## config.mk

```make
export PLATFORM = asap7
export DESIGN_NAME = control_unit
export DESIGN_NICKNAME = d
export VERILOG_FILES = /design/src/rtl/cpu_pkg.sv /design/src/rtl/instr_decoder.sv /design/src/rtl/control_unit.sv
export SDC_FILE = /design/constraint.sdc
export NUM_CORES = 1
export LEC_CHECK = 0
export BUFFER_PORTS_ARGS = -buffer_cell BUFx2_ASAP7_75t_R
export CAP_MARGIN = 10
export CORE_ASPECT_RATIO = 1.4
export CORE_MARGIN = 1.2
export CORE_UTILIZATION = 36
export CORNER = BC
export CTS_BUF_LIST = BUFx16f_ASAP7_75t_R
export CTS_CLUSTER_DIAMETER = 25
export DETAILED_ROUTE_END_ITERATION = 8
export HOLD_SLACK_MARGIN = 6.0
export PLACE_DENSITY = 0.68
export SYNTH_ARGS = -nofsm -noshare
export SYNTH_HDL_FRONTEND = slang
export SYNTH_HIERARCHICAL = 1
export SYNTH_MINIMUM_KEEP_SIZE = 0
export SYNTH_SLANG_ARGS = --single-unit
```

## constraint.sdc

```tcl
# times in ps, capacitances in fF
create_clock -name clk -period 140 [get_ports clk]
set_input_delay 7 -clock clk [delete_from_list [all_inputs] [get_ports clk]]
set_output_delay 7 -clock clk [all_outputs]
set_load 0.5 [all_outputs]
```

## src/rtl/cpu_pkg.sv

```systemverilog
// Shared constants for the 4-bit CPU: opcodes, sequencer states and the
// bit layout of the decoded control vector.
package cpu_pkg;

    localparam logic [3:0] OP_NOP = 4'h0;
    localparam logic [3:0] OP_LDA = 4'h1;
    localparam logic [3:0] OP_LDB = 4'h2;
    localparam logic [3:0] OP_ADD = 4'h3;
    localparam logic [3:0] OP_SUB = 4'h4;
    localparam logic [3:0] OP_OUT = 4'h5;
    localparam logic [3:0] OP_JMP = 4'h6;
    localparam logic [3:0] OP_JZ  = 4'h7;
    localparam logic [3:0] OP_JC  = 4'h8;
    localparam logic [3:0] OP_HLT = 4'hF;

    typedef enum logic [1:0] {
        S_FETCH   = 2'd0,
        S_DECODE  = 2'd1,
        S_EXECUTE = 2'd2,
        S_HALTED  = 2'd3
    } state_t;

    // Bit positions inside the decoder's control vector.
    localparam int CTL_A    = 0;
    localparam int CTL_B    = 1;
    localparam int CTL_ALU  = 2;
    localparam int CTL_SUB  = 3;
    localparam int CTL_OUT  = 4;
    localparam int CTL_JUMP = 5;
    localparam int CTL_W    = 6;

endpackage

```

## src/rtl/instr_decoder.sv

```systemverilog
// Combinational opcode decoder: maps an opcode and the datapath flags to the
// control vector that the sequencer applies during EXECUTE.
module instr_decoder
    import cpu_pkg::*;
(
    input  logic [3:0]       opcode,
    input  logic             zero_flag,
    input  logic             carry_flag,
    output logic [CTL_W-1:0] ctl
);

    always_comb begin
        // NOTE: the default assignment first means every path drives ctl, so no latch is inferred.
        ctl = '0;
        case (opcode)
            OP_LDA: ctl[CTL_A]    = 1'b1;
            OP_LDB: ctl[CTL_B]    = 1'b1;
            OP_ADD: ctl[CTL_ALU]  = 1'b1;
            OP_SUB: begin
                ctl[CTL_ALU] = 1'b1;
                ctl[CTL_SUB] = 1'b1;
            end
            OP_OUT: ctl[CTL_OUT]  = 1'b1;
            OP_JMP: ctl[CTL_JUMP] = 1'b1;
            OP_JZ:  ctl[CTL_JUMP] = zero_flag;
            OP_JC:  ctl[CTL_JUMP] = carry_flag;
            // NOP, HLT and the undefined opcodes issue no strobe.
            default: ;
        endcase
    end

endmodule

```

## src/rtl/control_unit.sv

```systemverilog
// Instruction sequencer: FETCH/DECODE/EXECUTE loop with a terminal HALTED
// state; drives PC control and one datapath strobe per instruction.
module control_unit
    import cpu_pkg::*;
(
    input  logic       clk,
    input  logic       reset,
    input  logic [7:0] instr_in,
    input  logic       zero_flag,
    input  logic       carry_flag,
    output logic       ir_load_en,
    output logic       jump_en,
    output logic [3:0] jump_addr,
    output logic       halt,
    output logic       a_load_en,
    output logic       b_load_en,
    output logic       alu_load_en,
    output logic       alu_sub,
    output logic       out_load_en,
    output logic [3:0] operand,
    output logic [7:0] ir_out
);

    state_t           state;
    state_t           state_next;
    logic [7:0]       ir;
    logic [CTL_W-1:0] ctl;

    instr_decoder u_decoder (
        .opcode     (ir[7:4]),
        .zero_flag  (zero_flag),
        .carry_flag (carry_flag),
        .ctl        (ctl)
    );

    always_ff @(posedge clk) begin
        // NOTE: non-blocking assignments so every register samples pre-edge values.
        if (!reset) begin
            state <= S_FETCH;
            ir    <= 8'h00;
        end else begin
            state <= state_next;
            if (state == S_FETCH) ir <= instr_in;
        end
    end

    always_comb begin
        state_next  = state;
        ir_load_en  = 1'b0;
        jump_en     = 1'b0;
        halt        = 1'b0;
        a_load_en   = 1'b0;
        b_load_en   = 1'b0;
        alu_load_en = 1'b0;
        alu_sub     = 1'b0;
        out_load_en = 1'b0;
        // While reset is held every control output stays quiet, even in FETCH.
        if (reset) begin
            case (state)
                S_FETCH: begin
                    ir_load_en = 1'b1;
                    state_next = S_DECODE;
                end
                S_DECODE: state_next = S_EXECUTE;
                S_EXECUTE: begin
                    a_load_en   = ctl[CTL_A];
                    b_load_en   = ctl[CTL_B];
                    alu_load_en = ctl[CTL_ALU];
                    alu_sub     = ctl[CTL_SUB];
                    out_load_en = ctl[CTL_OUT];
                    jump_en     = ctl[CTL_JUMP];
                    state_next  = (ir[7:4] == OP_HLT) ? S_HALTED : S_FETCH;
                end
                S_HALTED: halt = 1'b1;
                default:  state_next = S_FETCH;
            endcase
        end
    end

    assign jump_addr = ir[3:0];
    assign operand   = ir[3:0];
    assign ir_out    = ir;

endmodule

```

## asap7_excerpts/config.mk

```make
# Excerpt of asap7/config.mk
# A value set with ?= is a default, which the design's own settings replace.
export DONT_USE_CELLS          = *x1p*_ASAP7* *xp*_ASAP7*
export DONT_USE_CELLS          += SDF* ICG*
export IO_PLACER_H             ?= M4
export IO_PLACER_V             ?= M5
export MIN_ROUTING_LAYER       ?= M2
export MIN_CLK_ROUTING_LAYER   ?= M4
export MAX_ROUTING_LAYER       ?= M7
```

## asap7_excerpts/tech.lef

```lef
# Excerpt of asap7/lef/asap7_tech_1x_201209.lef
LAYER M2
  TYPE ROUTING ;
  DIRECTION HORIZONTAL ;
  WIDTH 0.018 ;
  PITCH 0.045 0.036 ;
END M2
LAYER M3
  TYPE ROUTING ;
  DIRECTION VERTICAL ;
  PITCH 0.036 ;
  WIDTH 0.018 ;
END M3
LAYER M4
  TYPE ROUTING ;
  DIRECTION HORIZONTAL ;
  PITCH 0.048 ;
  WIDTH 0.024 ;
END M4
LAYER M5
  TYPE ROUTING ;
  DIRECTION VERTICAL ;
  PITCH 0.048 ;
  WIDTH 0.024 ;
END M5
LAYER M6
  TYPE ROUTING ;
  DIRECTION HORIZONTAL ;
  PITCH 0.064 ;
  WIDTH 0.032 ;
END M6
LAYER M7
  TYPE ROUTING ;
  DIRECTION VERTICAL ;
  PITCH 0.064 ;
  WIDTH 0.032 ;
  TYPE ROUTING ;
  DIRECTION VERTICAL ;
END M7
# Excerpt of asap7/lef/asap7sc7p5t_28_R_1x_220121a.lef
SITE asap7sc7p5t
  CLASS CORE ;
  SIZE 0.054 BY 0.270 ;
END asap7sc7p5t
```

## asap7_excerpts/setRC.tcl

```tcl
# Excerpt of asap7/setRC.tcl
# Resistance in kohm and capacitance in fF, per um of wire. Final timing uses extracted values instead.
set_layer_rc -layer M2 -resistance 4.62311E-02 -capacitance 1.84542E-01
set_layer_rc -layer M3 -resistance 3.63251E-02 -capacitance 1.53955E-01
set_layer_rc -layer M4 -resistance 2.03083E-02 -capacitance 1.89434E-01
set_layer_rc -layer M5 -resistance 1.93005E-02 -capacitance 1.71593E-01
set_layer_rc -layer M6 -resistance 1.18619E-02 -capacitance 1.76146E-01
set_layer_rc -layer M7 -resistance 1.25311E-02 -capacitance 1.47030E-01
set_wire_rc -signal -resistance 3.23151E-02 -capacitance 1.73323E-01
set_wire_rc -clock -resistance 5.13971E-02 -capacitance 1.44549E-01
```

## asap7_excerpts/cells.lib

```liberty
/* Parts of the Liberty data used for synthesis and timing (excerpt, values as in the source). It
   holds, for a selection of cell families, the type with the most total area after synthesis of run
   1. Some cells of the worst setup path after layout of run 1 are included. Delay tables are given
   for some arcs of that path. The other tables are samples, cut to their first index points. Units
   and nominal conditions, the same in each file, are given once. Everything else is left out. */
/* asap7/lib/NLDM/asap7sc7p5t_INVBUF_RVT_FF_nldm_220122.lib.gz */
library (asap7sc7p5t_INVBUF_RVT_FF_nldm_211120) {
  delay_model : table_lookup;
  capacitive_load_unit (1,ff);
  leakage_power_unit : "1pW";
  time_unit : "1ps";
  voltage_unit : "1V";
  input_threshold_pct_fall : 50;
  input_threshold_pct_rise : 50;
  nom_temperature : 0;
  nom_voltage : 0.77;
  output_threshold_pct_fall : 50;
  output_threshold_pct_rise : 50;
  slew_lower_threshold_pct_fall : 10;
  slew_lower_threshold_pct_rise : 10;
  slew_upper_threshold_pct_fall : 90;
  slew_upper_threshold_pct_rise : 90;
  operating_conditions (PVT_0P77V_0C) {
    process : 1;
    temperature : 0;
    voltage : 0.77;
  }
  lu_table_template (delay_template_7x7_x1) {
    variable_1 : input_net_transition;
    variable_2 : total_output_net_capacitance;
  }
  cell (BUFx2_ASAP7_75t_R) {
    area : 0.0729;
    leakage_power () {
      value : 86.9786;
    }
    pin (Y) {
      direction : output;
      function : "A";
    }
    pin (A) {
      direction : input;
      capacitance : 0.577042;
      rise_capacitance : 0.577042;
      fall_capacitance : 0.576706;
    }
  }
  cell (INVx1_ASAP7_75t_R) {
    area : 0.04374;
    leakage_power () {
      value : 32.6162;
    }
    pin (Y) {
      direction : output;
      function : "!A";
    }
    pin (A) {
      direction : input;
      capacitance : 0.683716;
      rise_capacitance : 0.683678;
      fall_capacitance : 0.683716;
    }
  }
  cell (INVx2_ASAP7_75t_R) {
    area : 0.05832;
    pin (Y) {
      direction : output;
      function : "!A";
      timing () {
        related_pin : "A";
        timing_sense : negative_unate;
        timing_type : combinational;
        cell_fall (delay_template_7x7_x1) {
          index_1 ("5, 10, 20, 40, 80, 160, 320");
          index_2 ("1.44, 2.88, 5.76, 11.52, 23.04, 46.08, 92.16");
          values ( \
            "4.47426, 6.20442, 9.5891, 16.3103, 29.6125, 56.3383, 109.688", \
            "5.5889, 7.70026, 11.1566, 17.8942, 31.1912, 57.9566, 111.218", \
            "7.02784, 9.84565, 14.151, 21.0103, 34.3626, 60.9401, 114.352", \
            "8.81972, 12.6278, 18.3764, 26.9845, 40.8532, 67.3162, 120.692", \
            "10.8972, 15.9492, 23.5895, 35.3561, 52.8341, 80.2448, 133.61", \
            "13.0908, 19.7824, 30.0078, 45.5245, 69.041, 104.484, 160.105", \
            "14.6247, 23.7224, 37.5652, 58.4144, 90.0868, 136.842, 207.862" \
          );
        }
      }
    }
    pin (A) {
      direction : input;
      capacitance : 1.32045;
      rise_capacitance : 1.31949;
      fall_capacitance : 1.32045;
    }
  }
}
/* asap7/lib/NLDM/asap7sc7p5t_OA_RVT_FF_nldm_211120.lib.gz */
library (asap7sc7p5t_OA_RVT_FF_nldm_211120) {
  cell (OA211x2_ASAP7_75t_R) {
    area : 0.11664;
    leakage_power () {
      value : 109.87;
    }
    pin (Y) {
      direction : output;
      function : "(A1 * B * C) + (A2 * B * C)";
    }
    pin (A1) {
      direction : input;
      capacitance : 0.541166;
      rise_capacitance : 0.536639;
      fall_capacitance : 0.541166;
    }
    pin (A2) {
      direction : input;
      capacitance : 0.570419;
      rise_capacitance : 0.570067;
      fall_capacitance : 0.570419;
    }
    pin (B) {
      direction : input;
      capacitance : 0.437017;
      rise_capacitance : 0.437017;
      fall_capacitance : 0.430291;
    }
    pin (C) {
      direction : input;
      capacitance : 0.447261;
      rise_capacitance : 0.447261;
      fall_capacitance : 0.439142;
    }
  }
}
/* asap7/lib/NLDM/asap7sc7p5t_SIMPLE_RVT_FF_nldm_211120.lib.gz */
library (asap7sc7p5t_SIMPLE_RVT_FF_nldm_250407) {
  lu_table_template (delay_template_7x7) {
    variable_1 : input_net_transition;
    variable_2 : total_output_net_capacitance;
  }
  cell (AND2x2_ASAP7_75t_R) {
    area : 0.08748;
    pin (Y) {
      direction : output;
      function : "(A * B)";
      timing () {
        related_pin : "A";
        timing_sense : positive_unate;
        timing_type : combinational;
        cell_fall (delay_template_7x7) {
          index_1 ("5, 10, 20, 40, 80, 160, 320");
          index_2 ("1.44, 2.88, 5.76, 11.52, 23.04, 46.08, 92.16");
          values ( \
            "14.7889, 17.0451, 20.8803, 27.86, 41.3652, 68.1907, 121.715", \
            "16.4898, 18.7461, 22.5859, 29.5735, 43.0813, 69.8785, 123.438", \
            "19.8157, 22.0731, 25.917, 32.9184, 46.4411, 73.2667, 126.787", \
            "25.0816, 27.4386, 31.3662, 38.4146, 51.9648, 78.7589, 132.277", \
            "32.54, 35.0937, 39.1746, 46.3279, 59.9448, 86.7175, 140.217", \
            "43.3031, 46.1448, 50.5439, 57.8752, 71.442, 98.2539, 151.8", \
            "59.4116, 62.6412, 67.507, 75.2738, 89.032, 115.719, 169.205" \
          );
        }
      }
    }
    pin (A) {
      direction : input;
      capacitance : 0.565527;
      rise_capacitance : 0.565527;
      fall_capacitance : 0.554236;
    }
    pin (B) {
      direction : input;
      capacitance : 0.577011;
      rise_capacitance : 0.576139;
      fall_capacitance : 0.577011;
    }
  }
  cell (NAND2x1_ASAP7_75t_R) {
    area : 0.08748;
    cell_leakage_power : 73.0228;
    leakage_power () {
      value : 73.0228;
    }
    pin (Y) {
      direction : output;
      function : "(!A) + (!B)";
    }
    pin (A) {
      direction : input;
      capacitance : 1.07898;
      rise_capacitance : 1.07898;
      fall_capacitance : 1.04531;
    }
    pin (B) {
      direction : input;
      capacitance : 1.08055;
      rise_capacitance : 1.07894;
      fall_capacitance : 1.08055;
    }
  }
}
/* asap7/lib/NLDM/asap7sc7p5t_SEQ_RVT_FF_nldm_220123.lib */
library (asap7sc7p5t_SEQ_RVT_FF_nldm_220123) {
  lu_table_template (delay_template_7x7) {
    variable_1 : input_net_transition;
    variable_2 : total_output_net_capacitance;
  }
  power_lut_template (passive_power_template_7x1) {
    variable_1 : input_transition_time;
  }
  cell (DFFHQNx1_ASAP7_75t_R) {
    area : 0.2916;
    leakage_power () {
      value : 150.698;
    }
    pin (QN) {
      direction : output;
      function : "IQN";
      timing () {
        related_pin : "CLK";
        timing_sense : non_unate;
        timing_type : rising_edge;
        cell_rise (delay_template_7x7) {
          index_1 ("5, 10, 20, 40, 80, 160, 320");
          index_2 ("0.72, 1.44, 2.88, 5.76, 11.52, 23.04, 46.08");
          values ( \
            "33.7549, 37.0862, 42.5329, 51.6495, 67.6078, 98.0141, 158.312", \
            "35.3278, 38.6193, 44.0722, 53.2093, 69.1807, 99.5755, 159.863", \
            "37.8917, 41.225, 46.6707, 55.7888, 71.7458, 102.15, 162.447", \
            "41.5975, 44.9369, 50.3807, 59.4977, 75.4545, 105.863, 166.15", \
            "46.4214, 49.7606, 55.2055, 64.3239, 80.2705, 110.691, 170.977", \
            "52.6827, 56.0193, 61.4665, 70.5944, 86.5556, 116.977, 177.287", \
            "60.1412, 63.481, 68.9239, 78.0464, 94.0076, 124.42, 184.711" \
          );
        }
      }
    }
    pin (CLK) {
      direction : input;
      capacitance : 0.52201;
      rise_capacitance : 0.517449;
      fall_capacitance : 0.52201;
      internal_power () {
        when : "(!D * !QN)";
        fall_power (passive_power_template_7x1) {
          index_1 ("5, 10");
          values ( \
            "0.729938, 0.724046" \
          );
        }
      }
    }
    pin (D) {
      direction : input;
      capacitance : 0.62135;
      rise_capacitance : 0.62135;
      fall_capacitance : 0.619256;
    }
    ff (IQN,IQNN) {
      clocked_on : "CLK";
      next_state : "!D";
    }
  }
}
```

The excerpt's cells in the synthesized netlist of run 1
Instances and area
  DFFHQNx1: number 10, area 2.916 µm²
  OA211x2: number 8, area 0.933 µm²
  NAND2x1: number 9, area 0.787 µm²
  BUFx2: number 9, area 0.656 µm²
  INVx1: number 15, area 0.656 µm²
  AND2x2: number 7, area 0.612 µm²
  types not in the excerpt (14): number 22, area 2.274 µm²
  total: number 80, area 8.835 µm²

Worst setup path after layout of run 1, arc by arc
Extracted parasitics: loads include the wires, and delays are computed at the effective capacitance, not at the whole load.
Launch
  kind: reg-to-output
  launch clock arrival: 26.8 ps
Arc by arc
  DFFHQNx1: arc CLK to QN, edges rise to rise, input wire delay 0.0 ps, input transition 5.9 ps, output load 2.20 fF, cell delay 40.2 ps
  INVx2: arc A to Y, edges rise to fall, input wire delay 0.2 ps, input transition 22.2 ps, output load 5.03 fF, cell delay 13.2 ps
  BUFx3: arc A to Y, edges fall to fall, input wire delay 0.3 ps, input transition 18.1 ps, output load 2.09 fF, cell delay 17.0 ps
  AND4x1: arc A to Y, edges fall to fall, input wire delay 0.1 ps, input transition 7.2 ps, output load 0.74 fF, cell delay 11.1 ps
  OR3x2: arc A to Y, edges fall to fall, input wire delay 0.1 ps, input transition 6.5 ps, output load 0.61 fF, cell delay 21.4 ps
  AND2x2: arc A to Y, edges fall to fall, input wire delay 0.0 ps, input transition 7.8 ps, output load 0.73 fF, cell delay 14.6 ps
  BUFx3: arc A to Y, edges fall to fall, input wire delay 0.0 ps, input transition 5.5 ps, output load 0.71 fF, cell delay 11.5 ps
At the end point
  data arrival time: 156.7 ps
  data required time: 133.0 ps
  path slack: -23.7 ps

==> results.sh, run 1 <==
export IMPL_finalSetupTns_ps=-88.9
export IMPL_clk_pin_slew_worst_paths_ps=6
export IMPL_synthesis_nets=92
export IMPL_cp_end_kind="output port"
export IMPL_layout_nets=141
export IMPL_die_h_um=8.26
export IMPL_htreeDepth=1
export IMPL_postSynthCellCount=80
export IMPL_wirelength_um=196
export IMPL_core_rowCount=21
export IMPL_power_density_nw_per_um2=34900
export IMPL_grt_pass1_wl_um=332
export IMPL_maxSlewHeadroom_pct=81.9
export IMPL_grt_usage_pct=4.82
export IMPL_synth_area_top_cells="DFFHQNx1 33%, OA211x2 11%, NAND2x1 8.9%"
export IMPL_p_leak_uw=0.00998
export IMPL_numPortBuffers=35
export IMPL_syn_avg_cell_area_um2=0.110
export IMPL_drc=0
export IMPL_die_w_um=6.59
export IMPL_r2r_setup_slack_ps=3
export IMPL_seq_area_frac_synth_pct=33.0
export IMPL_start_kind="flip-flop"
export IMPL_detail_route_wl_per_cell_um=1.16
export IMPL_cts_buffer_depth=2
export IMPL_async_flop_share_pct=0
export IMPL_die_area_um2=54.4
export IMPL_power_uw=513
export IMPL_finClkSkew_ps=0.666
export IMPL_synth_warning_count=33
export IMPL_grt_pass1_vias=838
export IMPL_synthFlopType="DFFHQNx1"
export IMPL_drt_iter0_markers=2
export IMPL_period_minus_slack_ps=164
export IMPL_grt_max_degree=18
export IMPL_fill_cells=131
export IMPL_drive_above_1_share_pct=66.9
export IMPL_core_um2=23.3
export IMPL_io_pins=36
export IMPL_rsz0062_at_grt="true"
export IMPL_yosys_cell_types_count=20
export IMPL_hold_class="in -> reg"
export IMPL_critPathMaxFanout=5
export IMPL_netlist_area_um2=8.84
export IMPL_overflow=0
export IMPL_cts_sinks=10
export IMPL_cts_tree="built"
export IMPL_timing_max_transition_violations_final=0
export IMPL_start_util_pct=38.0
export IMPL_cts_inserted_buffers=3
export IMPL_maxCapViolCount=0
export IMPL_max_vdd_ir_drop_mv=12.8
export IMPL_dpl_hpwl_um=158
export IMPL_worstPathArrival_ps=157
export IMPL_post_place_ws_ps=-1.18
export IMPL_dpl_cell_area_um2=12.7
export IMPL_viasPerCell=4.81
export IMPL_rr_worst_depth=5
export IMPL_vias=813
export IMPL_hold_viol=0
export IMPL_required_ps=133
export IMPL_final_cell_area_um2=14.7
export IMPL_r2r_start="ir_out[6]$_SDFFE_PN0P_"
export IMPL_cts_root_buffer="BUFx16f"
export IMPL_postLayoutSetupSlackWorst_ps=-23.7
export IMPL_worstSkewPairLatency_ps=27
export IMPL_stdcell_count=169
export IMPL_antenna_diode_count=0
export IMPL_ys_ff_latch=10
export IMPL_synth_top_area_share_pct=33.0
export IMPL_firstDrtPassIters=2
export IMPL_layout_common_cells="37 x BUFx2, 14 x BUFx3, 11 x INVx1"
export IMPL_min_to="ir_out[4]$_SDFFE_PN0P_"
export IMPL_tightest_slew_ps=58.0
export IMPL_antenna_left=0
export IMPL_setup_violations_final=6
export IMPL_synth_area_leader_cell="DFFHQNx1"
export IMPL_area_growth_pct=66.7
export IMPL_max_freq_ghz=6.11
export IMPL_final_common_cell="BUFx2"
export IMPL_outcome="finished, violations left"
export IMPL_violations="negative setup slack"
export IMPL_regToRegEndpoint="state[0]$_SDFFE_PN0P_"
export IMPL_critPathKind="reg -> out"
export IMPL_hold_path_depth=3
export IMPL_min_from="instr_in[4]"
export IMPL_finalCritPeriodShare_pct=117
export IMPL_placed_cells=156
export IMPL_place_congestion=0.488
how the worst max path moves through the flow:
stage,slack [ps],cells after the start,to,startpoint
CTS,-24,6,jump_en,ir_out[5]$_SDFFE_PN0P_
finish,-24,6,jump_en,ir_out[5]$_SDFFE_PN0P_
global placement,0.5,6,jump_en,ir_out[5]$_SDFFE_PN0P_
global route,-29,6,jump_en,ir_out[5]$_SDFFE_PN0P_
detailed placement,-1,6,jump_en,ir_out[5]$_SDFFE_PN0P_
floorplan,1,4,ir_out[5]$_SDFFE_PN0P_,state[0]$_SDFFE_PN0P_
sequential cells by signal, summed over array words and instances (netlist names):
register / count
ir_out: 8
state: 2
routing by layer:
layer | vias to the layer above | routed length (µm) | track usage [%] | part of all wire [%]
M1 | 347 | - | - | -
M2 | 396 | 68 | 8.54 | 35
M3 | 55 | 92 | 9.43 | 47
M4 | 15 | 24 | 3.24 | 12
M5 | 0 | 10 | 2.51 | 5.1
M6 | 0 | 0 | 0 | 0
M7 | - | 0 | 0 | 0
worst max-delay path: stages (launching register included):
cell and delay, ps:
DFFHQNx1 40, INVx2 13, BUFx3 17, AND4x1 11, OR3x2 21, AND2x2 15, BUFx3 12
what timing repair did:
action,4_1_cts,5_1_grt
endpoints found under the hold margin,8,0
resized for setup,14,1
setup endpoints to repair,6,6
setup buffers,1,1
pin swaps,3,4
hold buffers,8,0
cell usage after synthesis, types with 3 or more instances:
cell type  instances
AND3x1             7
BUFx2              9
DFFHQNx1          10
AND2x2             7
NAND2x1            9
OA211x2            8
INVx1             15
AND4x1             3
report_power, final:
part | switching [µW] | internal [µW]
Sequential | 8.88 | 125
Clock | 51.5 | 195
Combinational | 58.0 | 75.0
metrics by stage:
| stage | utilization (%) | hold slack [ps] |
|---|---|---|
| floorplan | - | 12.1 |
| global placement | 54.4 | 29.5 |
| detailed placement | 54.4 | 29.5 |
| CTS | 62.7 | 12.9 |
| global route | 63.3 | 13.0 |
| finish | 63.3 | 13.0 |
kinds of logic after synthesis:
kind of cell	Yosys count	synth area share [%]
and+or+nand+nor	34	36.5
AOI/OAI and AO/OA	11	14.0
DFF	10	33.0
buffers and inverters	25	16.5
area by class of cell:
cell class | count | area (µm²) | area share, %
clock buffers | 3 | 0.962 | 6.53
inverters | 15 | 0.714 | 4.85
repair buffers | 54 | 4.36 | 29.6
well taps | 42 | 1.22 | 8.32
multi-input cells | 45 | 4.53 | 30.8
flip-flops and latches | 10 | 2.93 | 19.9
Note: power is estimated with default switching activity, not from simulation.
==> inputs of run 2 (changes only) <==
--- a/config.mk
+++ b/config.mk
@@ -15,7 +15,7 @@
 export CTS_CLUSTER_DIAMETER = 25
 export DETAILED_ROUTE_END_ITERATION = 8
 export HOLD_SLACK_MARGIN = 6.0
-export PLACE_DENSITY = 0.68
+export PLACE_DENSITY = 0.66
 export SYNTH_ARGS = -nofsm -noshare
 export SYNTH_HDL_FRONTEND = slang
 export SYNTH_HIERARCHICAL = 1
==> constraint.sdc (replaced) <==
# times in ps, capacitances in fF
create_clock -name clk -period 180 [get_ports clk]
set_input_delay 9 -clock clk [delete_from_list [all_inputs] [get_ports clk]]
set_output_delay 9 -clock clk [all_outputs]
set_load 0.5 [all_outputs]
==> results.sh, run 2 (synthesis gave the netlist of run 1 again) <==
export IMPL_outcome="completed"
export IMPL_dpl_cell_area_um2=11.8
export IMPL_cts_sinks=10
export IMPL_grt_pass1_wl_um=316
export IMPL_drive_above_1_share_pct=61.9
export IMPL_layout_common_cells="43 x BUFx2, 11 x INVx1, 10 x DFFHQNx1"
export IMPL_die_area_um2=54.4
export IMPL_grt_usage_pct=4.61
export IMPL_maxCapViolCount=0
export IMPL_htreeDepth=1
export IMPL_r2r_setup_slack_ps=44
export IMPL_viasPerCell=4.82
export IMPL_cts_root_buffer="BUFx16f"
export IMPL_clkPwrFrac_pct=51.1
export IMPL_cp_end_kind="output port"
export IMPL_core_rowCount=21
export IMPL_p_leak_uw=0.00857
export IMPL_hold_class="in -> reg"
export IMPL_power_density_nw_per_um2=28500
export IMPL_wirelength_um=186
export IMPL_critPathKind="reg -> out"
export IMPL_die_w_um=6.59
export IMPL_switchingPower_uw=92.1
export IMPL_io_pins=36
export IMPL_start_kind="flip-flop"
export IMPL_finalCritPeriodShare_pct=96.5
export IMPL_critPathMaxFanout=6
export IMPL_worstPathArrival_ps=165
export IMPL_start_util_pct=38.0
export IMPL_vias=771
export IMPL_regToRegEndpoint="ir_out[0]$_SDFFE_PN0P_"
export IMPL_period_minus_slack_ps=174
export IMPL_cts_buffer_depth=2
export IMPL_clk_pin_slew_worst_paths_ps=6
export IMPL_tightest_slew_ps=59.2
export IMPL_dpl_hpwl_um=152
export IMPL_timing_max_transition_violations_final=0
export IMPL_maxSlewHeadroom_pct=81.5
export IMPL_grt_pass1_vias=776
export IMPL_drt_iter0_markers=16
export IMPL_largest_reg_flops=8
export IMPL_max_vdd_ir_drop_mv=10.5
export IMPL_setup_violations_final=0
export IMPL_netSwitchingFraction_pct=23.8
export IMPL_final_cell_area_um2=13.6
export IMPL_overflow=0
export IMPL_core_um2=23.3
export IMPL_numPortBuffers=35
export IMPL_final_common_cell="BUFx2"
export IMPL_cts_tree="built"
export IMPL_max_freq_ghz=5.76
export IMPL_r2r_start="state[0]$_SDFFE_PN0P_"
export IMPL_cp_endpoint="jump_en"
export IMPL_hold_viol=0
export IMPL_cts_inserted_buffers=3
export IMPL_place_congestion=0.468
export IMPL_drc=0
export IMPL_fill_cells=149
export IMPL_p_comb_share_pct=21.2
export IMPL_power_frac_seq_pct=27.7
export IMPL_layout_nets=131
export IMPL_rr_worst_depth=3
export IMPL_required_ps=171
export IMPL_die_h_um=8.26
export IMPL_antenna_diode_count=0
export IMPL_firstDrtPassIters=2
export IMPL_timing_critical_path_from="ir_out[4]$_SDFFE_PN0P_"
export IMPL_grt_max_degree=18
export IMPL_finClkSkew_ps=0.881
export IMPL_power_internal_uw=294
export IMPL_detail_route_wl_per_cell_um=1.16
export IMPL_area_growth_pct=53.5
export IMPL_finalSetupTns_ps=0
export IMPL_antenna_left=0
export IMPL_worstSkewPairLatency_ps=27
export IMPL_rsz0062_at_grt="false"
==> run 2: through the flow <==
stage / instances / total power [µW] / setup WS, ps / hold WS [ps] / utilization [%]
floorplan: 80 / 167 / 41.4 / 14.1 / -
global placement: 147 / 184 / 28.4 / 31.5 / 50.8
detailed placement: 147 / 185 / 26.6 / 31.6 / 50.8
CTS: 159 / 388 / 4.29 / 12.7 / 57.9
global route: 160 / 398 / 0.524 / 14.7 / 58.3
finish: 160 / 386 / 6.36 / 12.7 / 58.3
==> run 2: timing repair <==
item,CTS,global route
gates resized for setup,4,0
hold endpoints to repair,8,0
setup buffers,0,1
setup endpoints to repair,1,1
hold buffers,8,0
==> run 2: final cells by class <==
cell class	count	area (µm²)	share of cell area, %
multi-input cells	45	4.46	32.9
well taps	42	1.22	9.03
inverters	15	0.714	5.27
flip-flops and latches	10	2.92	21.5
clock inverters	1	0.0583	0.430
repair buffers	44	3.22	23.8
clock buffers	3	0.962	7.10
==> run 2: critical path: stages (launching register included) <==
cell	delay (ps)
DFFHQNx1	43
INVx2	17
NOR2x2	12
AND4x1	14
OR3x2	23
AND2x2	14
BUFx2	12
==> run 2: per-layer routing <==
metal	wire length [µm]	share of wire (%)	vias to the layer above	GRT usage, %
M1	-	-	328	-
M2	70	38	372	9.13
M3	84	45	50	8.39
M4	16	8.6	21	2.29
M5	14	7.5	0	2.99
M6	0	0	0	0
M7	0	0	-	0
==> run 2: power by group through the flow <==
stage,sequential [µW],clock [µW],combinational [µW]
2_1_floorplan,107,0,60.1
5_1_grt,108,202,87.1
4_1_cts,108,199,81.4
6_report,107,197,81.8
3_3_place_gp,108,0,76.4
3_5_place_dp,108,0,76.9
==> run 2: worst min-delay path by stage <==
| stage | from | end | slack [ps] | depth (start not counted) |
|---|---|---|---|---|
| after floorplan | reset | state[1]$_SDFFE_PN0P_ | 14 | 2 |
| after global placement | instr_in[1] | ir_out[1]$_SDFFE_PN0P_ | 32 | 2 |
| after detailed placement | instr_in[0] | ir_out[0]$_SDFFE_PN0P_ | 32 | 2 |
| after CTS | reset | state[1]$_SDFFE_PN0P_ | 13 | 3 |
| after global routing | reset | state[1]$_SDFFE_PN0P_ | 15 | 3 |
| final | reset | state[1]$_SDFFE_PN0P_ | 13 | 3 |
==> inputs of run 3 (changes only) <==
--- a/config.mk
+++ b/config.mk
@@ -5,6 +5,7 @@
 export SDC_FILE = /design/constraint.sdc
 export NUM_CORES = 1
 export LEC_CHECK = 0
+export ABC_AREA = 1
 export BUFFER_PORTS_ARGS = -buffer_cell BUFx2_ASAP7_75t_R
 export CAP_MARGIN = 10
 export CORE_ASPECT_RATIO = 1.4
@@ -15,7 +16,7 @@
 export CTS_CLUSTER_DIAMETER = 25
 export DETAILED_ROUTE_END_ITERATION = 8
 export HOLD_SLACK_MARGIN = 6.0
-export PLACE_DENSITY = 0.66
+export SETUP_SLACK_MARGIN = 10.0
 export SYNTH_ARGS = -nofsm -noshare
 export SYNTH_HDL_FRONTEND = slang
 export SYNTH_HIERARCHICAL = 1
==> results.sh, run 3 <==
export IMPL_outcome="completed"
export IMPL_die_w_um=6.91
export IMPL_start_util_pct=39.0
export IMPL_final_common_cell="BUFx2"
export IMPL_postLayoutSetupSlackWorst_ps=14.7
export IMPL_stdcell_count=167
export IMPL_hold_path_depth=4
export IMPL_layout_common_cells="43 x BUFx2, 11 x INVx1, 11 x AOI21x1"
export IMPL_cts_inserted_buffers=3
export IMPL_fill_cells=155
export IMPL_synth_comb_area_leader="simple AND/OR/NAND/NOR gates"
export IMPL_finalSetupTns_ps=0
export IMPL_hold_viol=0
export IMPL_place_congestion=0.460
export IMPL_max_vdd_ir_drop_mv=11.1
export IMPL_cp_cell_sequence="INVx2, INVx4, AOI21x1, NAND2x1, NAND2x2, AND3x1, BUFx2"
export IMPL_netSwitchingFraction_pct=28.9
export IMPL_r2r_start="state[1]$_SDFFE_PN0P_"
export IMPL_synth_area_top_cells="DFFHQNx1 28%, AOI21x1 13%, OAI21x1 10%"
export IMPL_grt_pass1_vias=792
export IMPL_final_cell_area_um2=14.8
export IMPL_setup_violations_final=0
export IMPL_vias=769
export IMPL_regToRegEndpoint="ir_out[5]$_SDFFE_PN0P_"
export IMPL_min_to="ir_out[4]$_SDFFE_PN0P_"
export IMPL_cpMaxStageDelayCell="DFFHQNx1"
export IMPL_maxSlewHeadroom_pct=76.8
export IMPL_synth_warning_count=33
export IMPL_power_internal_uw=311
export IMPL_finalCritPeriodShare_pct=91.8
export IMPL_yosys_cell_types_count=22
export IMPL_antenna_diode_count=0
export IMPL_worstPathArrival_ps=156
export IMPL_power_frac_seq_pct=26.4
export IMPL_cts_tree="built"
export IMPL_core_rowCount=22
export IMPL_io_pins=36
export IMPL_ys_ff_latch=10
export IMPL_rr_worst_depth=3
export IMPL_synth_top_area_share_pct=28.4
export IMPL_synth_xor_area_share_pct=1.56
export IMPL_grt_max_degree=18
export IMPL_seq_area_frac_synth_pct=28.4
export IMPL_finClkSkew_ps=0.631
export IMPL_cts_sinks=10
export IMPL_clkPwrFrac_pct=45.2
export IMPL_max_stage_delay_ps=39
export IMPL_async_flop_share_pct=0
export IMPL_dpl_hpwl_um=157
export IMPL_synth_common_cells="15 x INVx1, 11 x AOI21x1, 10 x DFFHQNx1"
export IMPL_power_density_nw_per_um2=29400
export IMPL_largest_reg_flops=8
export IMPL_required_ps=171
export IMPL_die_area_um2=60.3
export IMPL_post_place_ws_ps=22.2
export IMPL_clk_pin_slew_worst_paths_ps=6
export IMPL_cts_buffer_depth=2
export IMPL_p_comb_share_pct=28.4
export IMPL_firstDrtPassIters=1
export IMPL_viasPerCell=4.60
export IMPL_area_growth_pct=44.6
export IMPL_synth_fa_ha_area_share_pct=0
export IMPL_netlist_area_um2=10.3
export IMPL_r2r_setup_slack_ps=42
export IMPL_synthesis_nets=97
export IMPL_hold_class="in -> reg"
export IMPL_power_uw=437
export IMPL_htreeDepth=1
export IMPL_core_um2=26.3
export IMPL_grt_usage_pct=3.96
export IMPL_wirelength_um=191
export IMPL_drive_above_1_share_pct=52.8
export IMPL_detail_route_wl_per_cell_um=1.14
export IMPL_critPathKind="reg -> out"
export IMPL_numPortBuffers=35
export IMPL_syn_avg_cell_area_um2=0.121
export IMPL_tightest_slew_ps=74.1
export IMPL_cts_root_buffer="BUFx16f"
export IMPL_critPathMaxFanout=5
export IMPL_yosys_cell_count_top_type="INVx1"
export IMPL_maxCapViolCount=0
export IMPL_placed_cells=152
export IMPL_layout_nets=136
export IMPL_p_leak_uw=0.00840
export IMPL_antenna_left=0
export IMPL_max_freq_ghz=6.05
export IMPL_postSynthCellCount=85
export IMPL_start_kind="flip-flop"
export IMPL_worstSkewPairLatency_ps=27
export IMPL_period_minus_slack_ps=165
export IMPL_synth_compound_area_share_pct=22.7
export IMPL_cp_end_kind="output port"
export IMPL_dpl_cell_area_um2=12.9
export IMPL_die_h_um=8.72
export IMPL_drc=0
export IMPL_synth_area_leader_cell="DFFHQNx1"
export IMPL_grt_pass1_wl_um=315
export IMPL_overflow=0
export IMPL_drt_iter0_markers=0
export IMPL_min_from="instr_in[4]"
export IMPL_yosys_area_share_simple_pct=27.7
export IMPL_synthFlopType="DFFHQNx1"
export IMPL_timing_max_transition_violations_final=0
export IMPL_rsz0062_at_grt="false"
export IMPL_switchingPower_uw=126
run 3: changes by cell type in the layout (fill, tap and decap cells not counted), sizes merged, moves of 2 or more:
cell,before,now
AND4,4,1
AND2,7,1
BUF,47,49
OA211,8,0
NAND3,0,2
OR3,2,0
NAND2,10,5
OAI21,1,9
INV,16,18
AOI21,0,11
NOR2,2,7
run 3: worst max-delay path by stage:
stage	to	depth (start not counted)	startpoint	slack, ps
after floorplan	jump_en	6	ir_out[5]$_SDFFE_PN0P_	43
after global placement	jump_en	7	ir_out[5]$_SDFFE_PN0P_	25
after detailed placement	jump_en	7	ir_out[5]$_SDFFE_PN0P_	22
after CTS	a_load_en	5	ir_out[7]$_SDFFE_PN0P_	13
after global routing	jump_en	7	ir_out[5]$_SDFFE_PN0P_	10
final	jump_en	7	ir_out[5]$_SDFFE_PN0P_	15
run 3: cell families (layout without fill, tap and decap cells):
| kind of cell | Yosys count | after routing |
|---|---|---|
| AOI/OAI and AO/OA | 20 | 20 |
| xor gates and xnor gates | 1 | 1 |
| buffers and inverters | 29 | 67 |
| DFF | 10 | 10 |
| and+or+nand+nor | 25 | 25 |
run 3: power groups by stage:
stage	sequential, µW	combinational [µW]	clock, µW
2_1_floorplan	117	102	0
5_1_grt	116	131	202
3_5_place_dp	118	114	0
4_1_cts	116	123	199
6_report	116	124	198
3_3_place_gp	118	114	0
run 3: routing by layer:
metal,track usage (%),wire [µm]
M2,8.19,79
M3,7.29,83
M4,1.96,18
M5,2.01,10
M6,0,0
M7,0,0
run 3: stage by stage:
stage,hold WS (ps),utilization (%)
global placement,25.4,49.1
finish,9.18,56.4
CTS,9.08,56.0
detailed placement,25.6,49.1
global route,9.34,56.4
floorplan,11.4,-
run 3: worst max-delay path: cells and delay by family (launching register included):
kind	cells	cell delay (ps)
AND/OR/NAND/NOR	3	37
flip-flops	1	39
buffers and inverters	3	41
AO/OA/AOI/OAI	1	10
run 3: final cells by class:
class,count,area [µm²],share of cell area (%)
multi-input cells,46,5.34,36.0
repair buffers,46,3.40,22.9
flip-flops and latches,10,2.92,19.6
well taps,44,1.28,8.64
clock buffers,3,0.962,6.48
inverters,17,0.889,5.99
clock inverters,1,0.0583,0.393
run 3: repair_timing:
action | CTS | global route
setup buffers | 2 | 1
pin swaps | 0 | 0
endpoints found under the hold margin | 8 | 0
resized for setup | 4 | 1
hold buffers | 8 | 0
setup endpoints to repair | 6 | 3
